### src/rtl/aabb_sweep_scheduler_if.sv
// aabb_sweep_scheduler_if: groups the ray, box-table, AABB-unit and result signals of the sweep scheduler
// Field layouts (flat vectors, MSB first):
//   ray    = {origin xyz, direction xyz, tag}    6*WIDTH + TAG_SIZE bits
//   box    = {min xyz, max xyz}                  6*WIDTH bits
//   result = {ray_hit, tmin, tag}                1 + WIDTH + TAG_SIZE bits
// slave modport is the scheduler side, master modport is the environment side.
interface aabb_sweep_scheduler_if #(
  parameter int WIDTH = 16,
  parameter int TAG_SIZE = 4,
  parameter int IDX_W = 4
);
  localparam int RAY_W = 6 * WIDTH + TAG_SIZE;
  localparam int BOX_W = 6 * WIDTH;
  localparam int RES_W = 1 + WIDTH + TAG_SIZE;
  logic ray_valid;
  logic ray_ready;
  logic [RAY_W-1:0] ray_in;
  logic [IDX_W:0] num_boxes;
  logic box_rd_en;
  logic [IDX_W-1:0] box_addr;
  logic [BOX_W-1:0] box_data;
  logic aabb_start;
  logic [RAY_W-1:0] aabb_ray;
  logic [BOX_W-1:0] aabb_box;
  logic aabb_valid;
  logic [RES_W-1:0] aabb_result;
  logic out_valid;
  logic out_ready;
  logic hit;
  logic [IDX_W-1:0] hit_index;
  logic [WIDTH-1:0] hit_tmin;
  logic [BOX_W-1:0] hit_box;
  logic [TAG_SIZE-1:0] hit_tag;
  logic timeout_err;
  modport slave (
    input ray_valid, ray_in, num_boxes, box_data, aabb_valid, aabb_result, out_ready,
    output ray_ready, box_rd_en, box_addr, aabb_start, aabb_ray, aabb_box,
    output out_valid, hit, hit_index, hit_tmin, hit_box, hit_tag, timeout_err
  );
  modport master (
    output ray_valid, ray_in, num_boxes, box_data, aabb_valid, aabb_result, out_ready,
    input ray_ready, box_rd_en, box_addr, aabb_start, aabb_ray, aabb_box,
    input out_valid, hit, hit_index, hit_tmin, hit_box, hit_tag, timeout_err
  );
endinterface

### src/rtl/aabb_sweep_scheduler.sv
// aabb_sweep_scheduler: per-ray closest-hit sequencer driving a single AABB test unit
// Ports:
//   clk_i   rising-edge clock
//   rst_ni  asynchronous active-low reset
//   bus     slave side of aabb_sweep_scheduler_if: ray handshake, box table read port,
//           AABB unit start/result, closest-hit result handshake, timeout flag
module aabb_sweep_scheduler #(
  parameter int WIDTH = 16,
  parameter int Q_BITS = 8,
  parameter int TAG_SIZE = 4,
  parameter int BOX_COUNT = 16,
  parameter int IDX_W = $clog2(BOX_COUNT),
  parameter int TIMEOUT = 64,
  parameter logic [WIDTH-1:0] MAX = {1'b0, {(WIDTH-1){1'b1}}}
) (
  input logic clk_i,
  input logic rst_ni,
  aabb_sweep_scheduler_if.slave bus
);
  localparam int RAY_W = 6 * WIDTH + TAG_SIZE;
  localparam int BOX_W = 6 * WIDTH;
  localparam int RES_W = 1 + WIDTH + TAG_SIZE;
  localparam int WD_W = $clog2(TIMEOUT) + 1;
  localparam logic [IDX_W:0] N_MAX = (IDX_W + 1)'(BOX_COUNT);
  localparam logic [IDX_W:0] N_ONE = (IDX_W + 1)'(1);
  localparam logic [IDX_W-1:0] IDX_ONE = IDX_W'(1);
  localparam logic [WD_W-1:0] WD_ONE = WD_W'(1);
  localparam logic [WD_W-1:0] WD_LAST = WD_W'(TIMEOUT - 1);
  if (Q_BITS >= WIDTH || BOX_COUNT < 2 || TIMEOUT < 2) begin : g_bad_cfg
    $error("aabb_sweep_scheduler: unsupported parameter set");
  end
  typedef enum logic [2:0] {IDLE, FETCH, LOAD, ISSUE, WAIT, NEXT, DONE} state_e;
  state_e state_q;
  logic [RAY_W-1:0] ray_q;
  logic [BOX_W-1:0] box_q;
  logic [IDX_W:0] n_q;
  logic [IDX_W-1:0] idx_q;
  logic [WD_W-1:0] wdog_q;
  logic hit_q;
  logic [IDX_W-1:0] hit_index_q;
  logic [WIDTH-1:0] hit_tmin_q;
  logic [BOX_W-1:0] hit_box_q;
  logic [TAG_SIZE-1:0] hit_tag_q;
  logic err_q;
  logic out_valid_q;
  logic aabb_start_q;
  logic box_rd_en_q;
  logic [IDX_W-1:0] box_addr_q;
  logic [IDX_W:0] n_clamp;
  logic res_ok;
  logic better;
  logic last;
  assign n_clamp = bus.num_boxes > N_MAX ? N_MAX : bus.num_boxes;
  // The unit's valid is registered, so whatever it shows in the first WAIT cycle
  // may belong to an earlier test; only results from the second cycle on count.
  assign res_ok = bus.aabb_valid && wdog_q != '0 && bus.aabb_result[TAG_SIZE-1:0] == ray_q[TAG_SIZE-1:0];
  // Strict less-than keeps the lower index on equal tmin.
  assign better = bus.aabb_result[RES_W-1] &&
                  (!hit_q || $signed(bus.aabb_result[TAG_SIZE +: WIDTH]) < $signed(hit_tmin_q));
  assign last = {1'b0, idx_q} == n_q - N_ONE;
  always_ff @(posedge clk_i or negedge rst_ni) begin
    if (!rst_ni) begin
      state_q <= IDLE;
      ray_q <= '0;
      box_q <= '0;
      n_q <= '0;
      idx_q <= '0;
      wdog_q <= '0;
      hit_q <= 1'b0;
      hit_index_q <= '0;
      hit_tmin_q <= '0;
      hit_box_q <= '0;
      hit_tag_q <= '0;
      err_q <= 1'b0;
      out_valid_q <= 1'b0;
      aabb_start_q <= 1'b0;
      box_rd_en_q <= 1'b0;
      box_addr_q <= '0;
    end else begin
      aabb_start_q <= 1'b0;
      box_rd_en_q <= 1'b0;
      case (state_q)
        IDLE: if (bus.ray_valid) begin
          ray_q <= bus.ray_in;
          hit_tag_q <= bus.ray_in[TAG_SIZE-1:0];
          n_q <= n_clamp;
          idx_q <= '0;
          hit_q <= 1'b0;
          hit_index_q <= '0;
          hit_tmin_q <= MAX;
          hit_box_q <= '0;
          err_q <= 1'b0;
          box_addr_q <= '0;
          box_rd_en_q <= n_clamp != '0;
          state_q <= n_clamp == '0 ? DONE : FETCH;
        end
        FETCH: state_q <= LOAD;
        LOAD: begin
          box_q <= bus.box_data;
          aabb_start_q <= 1'b1;
          state_q <= ISSUE;
        end
        ISSUE: begin
          wdog_q <= '0;
          state_q <= WAIT;
        end
        WAIT: begin
          wdog_q <= wdog_q + WD_ONE;
          if (res_ok) begin
            if (better) begin
              hit_q <= 1'b1;
              hit_index_q <= idx_q;
              hit_tmin_q <= bus.aabb_result[TAG_SIZE +: WIDTH];
              hit_box_q <= box_q;
            end
            state_q <= NEXT;
          end else if (wdog_q == WD_LAST) begin
            err_q <= 1'b1;
            state_q <= NEXT;
          end
        end
        NEXT: if (last) begin
          out_valid_q <= 1'b1;
          state_q <= DONE;
        end else begin
          idx_q <= idx_q + IDX_ONE;
          box_addr_q <= idx_q + IDX_ONE;
          box_rd_en_q <= 1'b1;
          state_q <= FETCH;
        end
        // An empty ray enters DONE with out_valid still low and raises it one cycle later.
        DONE: if (!out_valid_q) out_valid_q <= 1'b1;
        else if (bus.out_ready) begin
          out_valid_q <= 1'b0;
          state_q <= IDLE;
        end
        default: state_q <= IDLE;
      endcase
    end
  end
  assign bus.ray_ready = state_q == IDLE;
  assign bus.box_rd_en = box_rd_en_q;
  assign bus.box_addr = box_addr_q;
  assign bus.aabb_start = aabb_start_q;
  assign bus.aabb_ray = ray_q;
  assign bus.aabb_box = box_q;
  assign bus.out_valid = out_valid_q;
  assign bus.hit = hit_q;
  assign bus.hit_index = hit_index_q;
  assign bus.hit_tmin = hit_tmin_q;
  assign bus.hit_box = hit_box_q;
  assign bus.hit_tag = hit_tag_q;
  assign bus.timeout_err = err_q;
endmodule

### src/flat_wrapper.sv
// flat-port wrapper written by rule: the top's interface ports become plain ports
module aabb_sweep_scheduler_flat 
#(
  parameter int WIDTH = 16,
  parameter int Q_BITS = 8,
  parameter int TAG_SIZE = 4,
  parameter int BOX_COUNT = 16,
  parameter int IDX_W = $clog2(BOX_COUNT),
  parameter int TIMEOUT = 64,
  parameter logic [WIDTH-1:0] MAX = {1'b0, {(WIDTH-1){1'b1}}}
)
  (clk_i, rst_ni, bus_ray_valid, bus_ray_in, bus_num_boxes, bus_box_data, bus_aabb_valid, bus_aabb_result, bus_out_ready, bus_ray_ready, bus_box_rd_en, bus_box_addr, bus_aabb_start, bus_aabb_ray, bus_aabb_box, bus_out_valid, bus_hit, bus_hit_index, bus_hit_tmin, bus_hit_box, bus_hit_tag, bus_timeout_err);
  aabb_sweep_scheduler_if #(.WIDTH(WIDTH), .TAG_SIZE(TAG_SIZE), .IDX_W(IDX_W)) bus_i ();
  input logic clk_i;
  input logic rst_ni;
  input wire logic [$bits(bus_i.ray_valid)-1:0] bus_ray_valid;
  input wire logic [$bits(bus_i.ray_in)-1:0] bus_ray_in;
  input wire logic [$bits(bus_i.num_boxes)-1:0] bus_num_boxes;
  input wire logic [$bits(bus_i.box_data)-1:0] bus_box_data;
  input wire logic [$bits(bus_i.aabb_valid)-1:0] bus_aabb_valid;
  input wire logic [$bits(bus_i.aabb_result)-1:0] bus_aabb_result;
  input wire logic [$bits(bus_i.out_ready)-1:0] bus_out_ready;
  output wire logic [$bits(bus_i.ray_ready)-1:0] bus_ray_ready;
  output wire logic [$bits(bus_i.box_rd_en)-1:0] bus_box_rd_en;
  output wire logic [$bits(bus_i.box_addr)-1:0] bus_box_addr;
  output wire logic [$bits(bus_i.aabb_start)-1:0] bus_aabb_start;
  output wire logic [$bits(bus_i.aabb_ray)-1:0] bus_aabb_ray;
  output wire logic [$bits(bus_i.aabb_box)-1:0] bus_aabb_box;
  output wire logic [$bits(bus_i.out_valid)-1:0] bus_out_valid;
  output wire logic [$bits(bus_i.hit)-1:0] bus_hit;
  output wire logic [$bits(bus_i.hit_index)-1:0] bus_hit_index;
  output wire logic [$bits(bus_i.hit_tmin)-1:0] bus_hit_tmin;
  output wire logic [$bits(bus_i.hit_box)-1:0] bus_hit_box;
  output wire logic [$bits(bus_i.hit_tag)-1:0] bus_hit_tag;
  output wire logic [$bits(bus_i.timeout_err)-1:0] bus_timeout_err;
  assign bus_i.ray_valid = bus_ray_valid;
  assign bus_i.ray_in = bus_ray_in;
  assign bus_i.num_boxes = bus_num_boxes;
  assign bus_i.box_data = bus_box_data;
  assign bus_i.aabb_valid = bus_aabb_valid;
  assign bus_i.aabb_result = bus_aabb_result;
  assign bus_i.out_ready = bus_out_ready;
  assign bus_ray_ready = bus_i.ray_ready;
  assign bus_box_rd_en = bus_i.box_rd_en;
  assign bus_box_addr = bus_i.box_addr;
  assign bus_aabb_start = bus_i.aabb_start;
  assign bus_aabb_ray = bus_i.aabb_ray;
  assign bus_aabb_box = bus_i.aabb_box;
  assign bus_out_valid = bus_i.out_valid;
  assign bus_hit = bus_i.hit;
  assign bus_hit_index = bus_i.hit_index;
  assign bus_hit_tmin = bus_i.hit_tmin;
  assign bus_hit_box = bus_i.hit_box;
  assign bus_hit_tag = bus_i.hit_tag;
  assign bus_timeout_err = bus_i.timeout_err;
  aabb_sweep_scheduler #(.WIDTH(WIDTH), .Q_BITS(Q_BITS), .TAG_SIZE(TAG_SIZE), .BOX_COUNT(BOX_COUNT), .IDX_W(IDX_W), .TIMEOUT(TIMEOUT), .MAX(MAX)) u_core (.clk_i(clk_i), .rst_ni(rst_ni), .bus(bus_i));
endmodule
### config.mk
export PLATFORM = ihp-sg13g2
export DESIGN_NAME = aabb_sweep_scheduler_flat
export DESIGN_NICKNAME = d
export VERILOG_FILES = /design/src/rtl/aabb_sweep_scheduler_if.sv /design/src/rtl/aabb_sweep_scheduler.sv /design/src/flat_wrapper.sv
export SDC_FILE = /design/constraint.sdc
export NUM_CORES = 1
export LEC_CHECK = 0
export ABC_CLOCK_PERIOD_IN_PS = 2700
export BUFFER_PORTS_ARGS = -buffer_cell sg13g2_buf_4
export CAP_MARGIN = 15
export CORE_MARGIN = 25
export CORE_UTILIZATION = 48
export DETAILED_ROUTE_END_ITERATION = 8
export PLACE_DENSITY = 0.78
export SLEW_MARGIN = 5
export SYNTH_ARGS = -nofsm -noshare
export SYNTH_HDL_FRONTEND = slang
export SYNTH_SLANG_ARGS = --single-unit
### constraint.sdc
create_clock -name clk_i -period 2.7 [get_ports clk_i]
set_input_delay 0.135 -clock clk_i [delete_from_list [all_inputs] [get_ports clk_i]]
set_output_delay 0.135 -clock clk_i [all_outputs]
set_load 0.01 [all_outputs]
# After elaboration in Yosys (flattened, before gate mapping)
# Index checks and enable logic that the tools add are counted.
# Widths: inputs -> output; s select.
[word_totals] inputBits=227 output_inout_bits=326 regBits=340
[classes] n_eq_ne=19 order_cmp=2 reduce_logical=19 mux=39 n_addsub=3
[ops] operator="$mux 96" count=3
[ops] operator="$pmux 96 s2" count=1
[ops] operator="$mux 16" count=3
[ops] operator="$pmux 16 s2" count=1
[ops] operator="$mux 3" count=7
[ops] operator="$pmux 3 s7" count=1
[ops] operator="$lt 16x16->1" count=1
[ops] operator="$mux 4" count=4
[ops] operator="$pmux 4 s2" count=2
[ops] operator="$pmux 7 s2" count=1
[ops] operator="$reduce_and 4->1" count=3
[ops] operator="$mux 1" count=11
[ops] operator="$ne 2x1->1 const B" count=5
[ops] operator="$eq 3x3->1 const B" count=3
[ops] operator="$ne 2x2->1 const B" count=4
[ops] operator="$pmux 1 s2" count=4
[ops] operator="$reduce_bool 2->1" count=4
[ops] operator="$add 7x1->7 const B" count=1
[ops] operator="$eq 7x6->1 const B" count=1
[ops] operator="$reduce_bool 7->1" count=1
[ops] operator="$eq 3x2->1 const B" count=2
[ops] operator="$eq 4x5->1" count=1
[ops] operator="$gt 5x5->1 const B" count=1
[ops] operator="$logic_not 5->1" count=1
[ops] operator="13 further kinds" count=16

# Longest topological paths before layout
# Gate-level depths: netlist (run 1).
[logic_depth] ltp_word=6 mapped_depth=10 ltp_nobuf=6

# Worst setup path after synthesis (run 1)
# Ideal clock, no wire load.
[synth_path] path_kind="register to register" startpoint="register u_core.ray_q[3] (netlist: u_core.bus.aabb_ray[3])" endpoint="register u_core.hit_box_q[63] (netlist: u_core.bus.hit_box[63])" setup_ps=122 slack_ps=1333 n_path_buf=3 stages_incl_launch_ff=10 synth_period_minus_slack_ps=1367 arrival_ps=1245 required_ps=2578 cell_sequence="dfrbpq_1 > xnor2_1 > nand3_1 > nor3_2 > nand4_1 > a221oi_1 > buf_8 > buf_16 > buf_16 > mux2_1"
[synth_via] elab_chain_cells=4
[synth_rtl] item="start, declared" line_no="aabb_sweep_scheduler.sv:34" source="logic [RAY_W-1:0] ray_q;"
[synth_rtl] item="start signal, assigned" line_no="aabb_sweep_scheduler.sv:84" source="ray_q <= bus.ray_in;"
[synth_rtl] item="$eq 4x4->1" line_no="aabb_sweep_scheduler.sv:56" source="assign res_ok = bus.aabb_valid && wdog_q != '0 && bus.aabb_result[TAG_SIZE-1:0] == ray_q[TAG_SIZE-1:0];"
[synth_rtl] item="$logic_and 1x1->1" line_no="aabb_sweep_scheduler.sv:56"
[synth_rtl] item="$ne 2x1->1 (no source line)"
[synth_rtl] item="$reduce_and 4->1 (no source line)"
[synth_rtl] item="end signal, assigned" line_no="aabb_sweep_scheduler.sv:114" source="hit_box_q <= box_q;"
[synth_rtl] item="end, declared" line_no="aabb_sweep_scheduler.sv:42" source="logic [BOX_W-1:0] hit_box_q;"
# No other way between the ends.
# A chain may end at the register's enable or synchronous reset.

# Worst setup path in the final report (run 1)
[layout_path] startpoint="register u_core.ray_q[3] (netlist: u_core.bus.aabb_ray[3])" endpoint="register u_core.hit_box_q[32] (netlist: u_core.bus.hit_box[32])"
# The elaborated chain is that of the path after synthesis.

==> results of run 1 <==
[cell type report]
| cell class | count | area (um^2) | share of cell area, % |
|---|---|---|---|
| clock buffer | 57 | 2390 | 5.837 |
| inverter | 20 | 108.9 | 0.2659 |
| multi-input combinational | 717 | 9489 | 23.18 |
| sequential | 336 | 16460 | 40.21 |
| timing repair buffer | 914 | 12490 | 30.51 |
[metal layers]
layer	wire (um)	GRT usage, %	up-vias
Metal1	-	-	5996
Metal2	44560	32.04	5971
Metal3	32340	17.51	322
Metal4	2713	0.2971	0
Metal5	0	0	-
[power by group through the flow]
stage	clock network [mW]	registers, mW	logic [mW]
3_3_place_gp	0	9.76	4.99
6_report	4.31	9.85	5.39
3_5_place_dp	0	9.80	5.05
5_1_grt	4.48	9.98	5.76
4_1_cts	4.27	9.76	5.27
2_1_floorplan	0	9.80	2.09
[state kept, by name, indices dropped and copies added (netlist names), 3 cells and up]
name                  count
u_core.wdog_q             7
u_core.bus.aabb_box      96
u_core.bus.hit_index      4
u_core.bus.hit_tag        3
u_core.idx_q              4
u_core.state_q            3
u_core.n_q                5
u_core.bus.aabb_ray      97
u_core.bus.hit_tmin      16
u_core.bus.hit_box       96
[final timing paths]
kind,startpoint,end,slack [ps],cells after the start
hold / removal,bus_box_data[16],u_core.bus.aabb_box[16],20,2
setup reg to reg,u_core.bus.aabb_ray[3],u_core.bus.hit_box[32],680,10
setup / recovery,u_core.bus.aabb_ray[3],u_core.bus.hit_box[32],680,10
max in group asynchronous,rst_ni,u_core.bus.aabb_ray[94],1500,6
min in group asynchronous,rst_ni,u_core.bus.aabb_ray[13],210,3
hold reg to reg,u_core.bus.aabb_ray[9],u_core.bus.aabb_ray[9],320,1
[metrics by stage]
stage / instance area (um^2) / utilization, % / hold slack (ps)
detailed placement: 35300 / 63.65 / 302.0
global route: 40940 / 73.81 / -5.372
floorplan: 27010 / - / 232.0
global placement: 35290 / 63.63 / 299.0
finish: 40940 / 73.81 / 20.05
CTS: 40770 / 73.52 / 0.4090
[placed cells by master (no fill, tap or decap), types with 9 or more instances in the layout]
master         Yosys  layout
inv_1             20      20
buf_8              9      10
a21oi_1           15      15
nand2_1           30      30
buf_4              3     554
a221oi_1           9       9
and2_1           207     207
o21ai_1           20      20
buf_16             4      48
dfrbpq_1         336     336
nand2b_1          39      39
nor2_1            18      18
mux2_1           316     316
dlygate4sd3_1      0     199
buf_1             31     153
[Yosys cell counts (3+ instances only)]
library cell	n
dfrbpq_1	336
nor3_1	7
a21oi_1	15
nor2b_1	6
nand4_1	6
nand2_1	30
buf_4	3
a22oi_1	7
xor2_1	5
nand3_1	7
buf_16	4
nor2_1	18
mux2_1	316
buf_8	9
buf_2	32
xnor2_1	6
a221oi_1	9
o21ai_1	20
a21o_1	3
nand2b_1	39
and2_1	207
inv_1	20
buf_1	31
nand3b_1	3
[worst max-delay path, stage by stage (launching register included)]
cell,delay [ps]
dfrbpq_1,240
xnor2_1,130
nand3_1,160
nor3_2,190
nand4_1,130
a221oi_1,190
buf_4,190
buf_2,140
buf_1,190
buf_2,160
mux2_1,170
[cell families (layout without fill, tap and decap cells)]
kind of cell | after synthesis | count (layout) | synth area share [%]
flops | 336 | 336 | 60.94
buf+inv | 99 | 991 | 3.930
xor+xnor | 11 | 11 | 0.5911
mux | 316 | 316 | 21.23
compound gates | 54 | 54 | 2.081
simple gates | 336 | 336 | 11.23
[repair_timing]
action | in CTS | in global routing
setup buffers | 0 | 0
setup endpoints to repair | 0 | 0
hold endpoints to repair | 189 | 10
gates resized for setup | 0 | 0
hold buffers | 189 | 10
==> flow_summary.yaml, run 1 <==
status:
  status: "completed"
timing:
  fin_crit_ps: 2021
  worst_slew_pin_slew_ps: 282.5
  drv_fanout: 0
  hold_viol: 0
  setup_tns_ps: 0
  fmax_mhz: 494.8
  relSlewSlack_pct: 88.73
  setup_viol: 0
  finClkSkew_ps: 14.34
  finalCritPeriodShare_pct: 74.85
  rsz0062_at_grt: "no"
  drv_slew: 0
  timing.final.ws_setup_ps: 679.2
power:
  pwr_density_cell_nw_per_um2: 477.5
  netSwitchingFraction_pct: 23.63
  p_leak_nw: 1392
  power_frac_clock_pct: 22.0
  power.total_mw: 19.55
  peakVddDrop_mv: 13.88
  power.internal_mw: 14.93
  combPwrFrac_pct: 27.6
  switchingPower_mw: 4.618
  seq_power_share_pct: 50.4
yosys:
  yosysTopAreaCell: "dfrbpq_1"
  yosysWarnings: 1
  syn-num-nets: 1379
  synth_top_area_share_pct: 60.94
  synth_ff_type: "dfrbpq_1"
  ys_seq_area_share_pct: 60.94
  ys_top_cells_by_area: "dfrbpq_1 (61%), mux2_1 (21%), and2_1 (7.0%)"
  netlist_area_um2: 27010
  ys_ff_latch: 336
  synth_cell_types: 32
  syn-instance-count: 1152
  synth.avg_cell_area_um2: 23.45
clocking:
  clk_pin_slew_ps: 30
  h-tree-depth: 3
  clk_latency_ps: 320
  cts_tree: "done"
  clock-sinks: 336
  root_buffer: "buf_8"
  cts_buffers: 51
  cts_buffer_depth: 3
floorplanning:
  floorplan.io_pins: 553
  dieArea_um2: 82500
  die_w_um: 287.2
  die_y_um: 287.2
  core_um2: 55460
  start_util_pct: 48.70
  std_cell_rows: 62
  tap_cells: 0
worst_setup_path:
  cp-end-kind: "flop"
  setup.worst_path.class: "flop to flop"
  required_ps: 2890
  cp-start-kind: "flop"
  worstPathArrival_ps: 2220
  path_max_fanout: 8
detailed_routing:
  viasPerCell: 6.012
  wl_per_cell_um: 38.95
  drc_errors: 0
  drt_first_pass_iters: 4
  wl_um: 79620
  detail-route-antenna-nets: 0
  drt_first_iter_violations: 874
  dr_total_vias: 12289
job:
  max-cap-violations: 0
grt:
  antenna_found_initial: 0
  grt_pass1_wl_um: 111700
  track_usage_pct: 12.08
  grt_pass1_vias: 12978
  grt_max_degree: 9
  gr-total-overflow: 0
cells_and_area:
  fillers: 1981
  finalNonFillerCells: 2044
  antenna_cells: 0
  layout-drive-gt1-share_pct: 30.43
  fin_nets: 2267
  syn2layout_area_growth_pct: 51.56
worst_hold_path:
  hold_class: "input port to flop"
placement:
  dp_cells: 1788
  hpwlAfterDp_um: 57990
  io_buffer_count: 552
  gp_congestion: 0.6082
  post-place-ws_ps: 722.1
(Power assumes the default switching activity.)
==> run 2: changes to the inputs <==
ABC_CLOCK_PERIOD_IN_PS = 1950   (was 2700)
clock period = 1.95 ns   (was 2.7 ns; I/O delays follow)
==> flow_summary.yaml, run 2 (same netlist as run 1, synthesis figures left out) <==
placement:
  gp_congestion: 0.6138
  hpwlAfterDp_um: 58140
  io_buffer_count: 552
floorplanning:
  die_y_um: 287.2
  die_w_um: 287.2
  dieArea_um2: 82500
  std_cell_rows: 62
  start_util_pct: 48.70
  tap_cells: 0
  floorplan.io_pins: 553
  core_um2: 55460
detailed_routing:
  wl_per_cell_um: 38.55
  drt_first_pass_iters: 5
  drc_errors: 0
  wl_um: 79190
  dr_total_vias: 12167
  drt_first_iter_violations: 875
  viasPerCell: 5.924
  detail-route-antenna-nets: 0
worst_setup_path:
  cp_common_cell: "buf_2"
  critPathSlowestCell: "dfrbpq_1"
  cp.buffers_inverters: 3
  max_stage_delay_ps: 240
  crit_family: "simple AND/OR/NAND/NOR gates"
  required_ps: 2150
  path_max_fanout: 8
  cp-end-kind: "flop"
  setup.worst_path.class: "flop to flop"
  cp_cell_sequence: "xnor2_1 > nand3_1 > nor3_2 > nand4_1 > a221oi_1 > buf_8 > buf_2 > buf_2 > mux2_1"
  cp-start-kind: "flop"
  worstPathArrival_ps: 1990
timing:
  fmax_mhz: 557.8
  hold_viol: 0
  rsz0062_at_grt: "no"
  fin_crit_ps: 1793
  drv_slew: 0
  finalCritPeriodShare_pct: 91.94
  setup_tns_ps: 0
  finClkSkew_ps: 19.43
  setup_viol: 0
  drv_fanout: 0
  worst_slew_pin_slew_ps: 293.0
  relSlewSlack_pct: 88.32
grt:
  track_usage_pct: 12.23
  gr-total-overflow: 0
  grt_pass1_vias: 12899
  grt_max_degree: 9
  grt_pass1_wl_um: 112400
  antenna_found_initial: 0
power:
  power_frac_clock_pct: 22.1
  power.total_mw: 27.00
  pwr_density_cell_nw_per_um2: 657.0
  peakVddDrop_mv: 9.546
  power.internal_mw: 20.70
  switchingPower_mw: 6.301
  seq_power_share_pct: 50.3
  p_leak_nw: 1382
  combPwrFrac_pct: 27.6
  netSwitchingFraction_pct: 23.34
clocking:
  root_buffer: "buf_8"
  clk_pin_slew_ps: 30
  clock-sinks: 336
  clk_latency_ps: 330
  cts_tree: "done"
  h-tree-depth: 3
  cts_buffers: 51
  cts_buffer_depth: 3
cells_and_area:
  largest_register_ffs: 97
  mostFrequentLayoutCells: "buf_4 (553), dfrbpq_1 (336), mux2_1 (316), and2_1 (207), dlygate4sd3_1 (203)"
  fillers: 1983
  fin_util_pct: 74.10
  syn2layout_area_growth_pct: 52.13
  antenna_cells: 0
  layout-drive-gt1-share_pct: 30.92
  final_common_cell: "buf_4"
  fin_nets: 2277
  multiInputGateArea_um2: 9489
  regArea_um2: 16460
job:
  max-cap-violations: 0
status:
  status: "completed"
worst_hold_path:
  hold_class: "input port to flop"
run 2: cell count changes in the layout (fill, tap and decap cells not counted), sizes merged:
cell,change
buf,+6
dlygate4sd3,+4
run 2: path summary, 6_finish.rpt:
path	startpoint	end	slack, ps	cells past startpoint
max in group asynchronous	rst_ni	u_core.bus.hit_tmin[3]	1210	4
worst max register to register	u_core.bus.hit_tag[1]	u_core.bus.hit_box[39]	160	9
worst min register to register	u_core.n_q[2]	u_core.n_q[2]	310	2
worst min-delay path	bus_ray_valid	u_core.idx_q[1]	20	3
min in group asynchronous	rst_ni	u_core.bus.aabb_ray[88]	140	2
worst max-delay path	u_core.bus.hit_tag[1]	u_core.bus.hit_box[39]	160	9
run 2: metrics by stage:
stage | instances | setup WS (ps) | hold WS (ps) | area (um^2)
after global routing | 2054 | 7.896 | 6.149 | 41090
after floorplan | 1152 | 583.2 | 194.5 | 27010
after detailed placement | 1793 | 196.3 | 281.7 | 35380
final | 2054 | 157.1 | 24.77 | 41090
after CTS | 2053 | 171.7 | 1.481 | 41080
after global placement | 1793 | 224.9 | 283.1 | 35380
run 2: cell type report:
cell class,instances,share of cell area (%)
sequential,336,40.06
inverter,20,0.2649
clock buffer,57,5.815
multi-input combinational,717,23.09
timing repair buffer,924,30.77
run 2: metal layers:
metal	track usage [%]	share of wire, %	up-vias	wire, um
Metal2	32.43	57	5880	45110
Metal4	0.3648	2.4	4	1922
Metal3	17.68	41	271	32140
Metal5	0	0.018	-	14
Metal1	-	-	6012	-
run 2: worst register-to-register path: cells and delay by family (launching register included):
family / cells / stage delay (ps)
DFF: 1 / 240
muxes: 1 / 180
buffers and inverters: 3 / 440
AOI/OAI and AO/OA: 1 / 180
xor gates and xnor gates: 1 / 140
and+or+nand+nor: 3 / 480
run 2: power by group through the flow:
stage	combinational, mW	clock (mW)	sequential [mW]
final	7.46	5.95	13.6
after global routing	7.95	6.19	13.8
after CTS	7.35	5.94	13.5
after detailed placement	7.02	0	13.6
after global placement	6.94	0	13.5
after floorplan	2.89	0	13.6
run 2: timing repair:
item / CTS / global route
hold buffers: 203 / 0
setup buffers: 0 / 1
setup endpoints to repair: 0 / 17
hold endpoints to repair: 201 / 0
gates resized for setup: 0 / 3
==> run 3: changes to the inputs <==
CORE_MARGIN = default   (was 25)
==> flow_summary.yaml, run 3 (same netlist as run 1, synthesis figures left out) <==
timing:
  finalCritPeriodShare_pct: 91.89
  relSlewSlack_pct: 88.22
  drv_fanout: 0
  fmax_mhz: 558.1
  hold_viol: 0
  finClkSkew_ps: 15.75
  worst_slew_pin_slew_ps: 295.4
  setup_tns_ps: 0
  drv_slew: 0
  setup_viol: 0
  rsz0062_at_grt: "no"
  fin_crit_ps: 1792
detailed_routing:
  dr_total_vias: 12311
  drt-metal2-wl_um: 42740
  wl_um: 76850
  highest-signal-layer: "Metal5"
  detail-route-antenna-nets: 0
  wl_metal3_um: 31430
  drt_first_iter_violations: 765
  viasPerCell: 5.982
  wl_metal4_um: 2649
  drt_first_pass_iters: 5
  drc_errors: 0
  wl_per_cell_um: 37.34
power:
  combPwrFrac_pct: 27.7
  peakVddDrop_mv: 13.69
  netSwitchingFraction_pct: 23.55
  seq_power_share_pct: 50.3
  pwr_density_cell_nw_per_um2: 658.7
  power_frac_clock_pct: 22.0
  power.internal_mw: 20.74
  switchingPower_mw: 6.389
  p_leak_nw: 1380
  power.total_mw: 27.13
clocking:
  cts_tree: "done"
  cts_setup_buffers: 0
  root_buffer: "buf_8"
  h-tree-depth: 3
  clk_pin_slew_ps: 30
  clock-sinks: 336
  clk_latency_ps: 320
  cts_buffer_depth: 3
  cts_buffers: 51
grt:
  gr-total-overflow: 0
  grt_pass1_vias: 13004
  antenna_found_initial: 0
  grt_max_degree: 9
  grt_pass1_wl_um: 109900
  track_usage_pct: 13.19
worst_setup_path:
  cp-end-kind: "flop"
  r2r_slack_ps: 160
  cp-start-kind: "flop"
  setup.worst_path.class: "flop to flop"
  required_ps: 2150
  worstPathArrival_ps: 1990
  path_max_fanout: 8
cells_and_area:
  fillers: 1965
  syn2layout_area_growth_pct: 52.48
  layout-drive-gt1-share_pct: 31.05
  antenna_cells: 0
  fin_nets: 2281
  finalNonFillerCells: 2058
  largest_register_ffs: 97
  fin_util_pct: 74.27
  mostFrequentLayoutCells: "buf_4 (554), dfrbpq_1 (336), mux2_1 (316), and2_1 (207), dlygate4sd3_1 (204)"
  final_common_cell: "buf_4"
status:
  status: "completed"
floorplanning:
  start_util_pct: 48.70
  std_cell_rows: 62
  die_y_um: 272.2
  tap_cells: 0
  floorplan.io_pins: 553
  die_w_um: 272.2
  core_um2: 55460
  dieArea_um2: 74100
worst_hold_path:
  hold_class: "input port to flop"
job:
  max-cap-violations: 0
placement:
  hpwlAfterDp_um: 54220
  io_buffer_count: 552
  dp_cells: 1797
  gp_congestion: 0.5823
[run 3: changes by cell type in the layout (fill, tap and decap cells not counted), sizes merged]
cell         before  now
buf             778  781
dlygate4sd3     203  204
[run 3: layout make-up]
class / instances / area (um^2) / area share (%)
inverter: 20 / 108.9 / 0.2643
timing repair buffer: 928 / 12740 / 30.93
sequential: 336 / 16460 / 39.96
multi-input combinational: 717 / 9489 / 23.04
clock buffer: 57 / 2390 / 5.802
[run 3: power groups by stage]
stage	Combinational [mW]	Clock (mW)	Sequential, mW
2_1_floorplan	2.89	0	13.6
3_3_place_gp	6.90	0	13.5
3_5_place_dp	6.98	0	13.6
4_1_cts	7.31	5.93	13.5
5_1_grt	7.96	6.22	13.8
6_report	7.51	5.97	13.6
[run 3: metrics by stage]
| stage | hold slack (ps) | instance area [um^2] | setup WS [ps] |
|---|---|---|---|
| finish | 52.02 | 41190 | 158.1 |
| global route | 28.40 | 41190 | 29.02 |
| CTS | 24.45 | 41180 | 108.6 |
| detailed placement | 284.9 | 35460 | 118.5 |
| global placement | 282.7 | 35460 | 156.1 |
| floorplan | 194.5 | 27010 | 583.2 |
[run 3: worst max-delay path, cell delays in order (launching register included)]
cell	delay, ps
dfrbpq_1	250
xnor2_1	130
nand3_1	160
nor3_2	180
nand4_1	130
a221oi_1	200
buf_2	220
buf_1	200
mux2_1	200
[run 3: final timing paths]
path                                                end                  start  depth (start not counted)
worst min register to register            u_core.n_q[2]          u_core.n_q[2]                          2
min in group asynchronous       u_core.bus.aabb_ray[19]                 rst_ni                          2
worst max register to register   u_core.bus.hit_box[93]  u_core.bus.hit_tag[1]                          8
max in group asynchronous       u_core.bus.hit_tmin[13]                 rst_ni                          5
worst min-delay path               u_core.bus.out_valid          bus_out_ready                          4
worst max-delay path             u_core.bus.hit_box[93]  u_core.bus.hit_tag[1]                          8
[run 3: timing repair]
action                     CTS  global route
hold buffers               204             0
resized for setup            0             2
setup endpoints to repair    0            13
hold endpoints to repair   204             0
[run 3: per-layer routing]
| metal | vias to the layer above | track usage, % |
|---|---|---|
| Metal1 | 6016 | - |
| Metal2 | 5973 | 34.45 |
| Metal3 | 320 | 19.22 |
| Metal4 | 2 | 0.6265 |
| Metal5 | - | 0 |
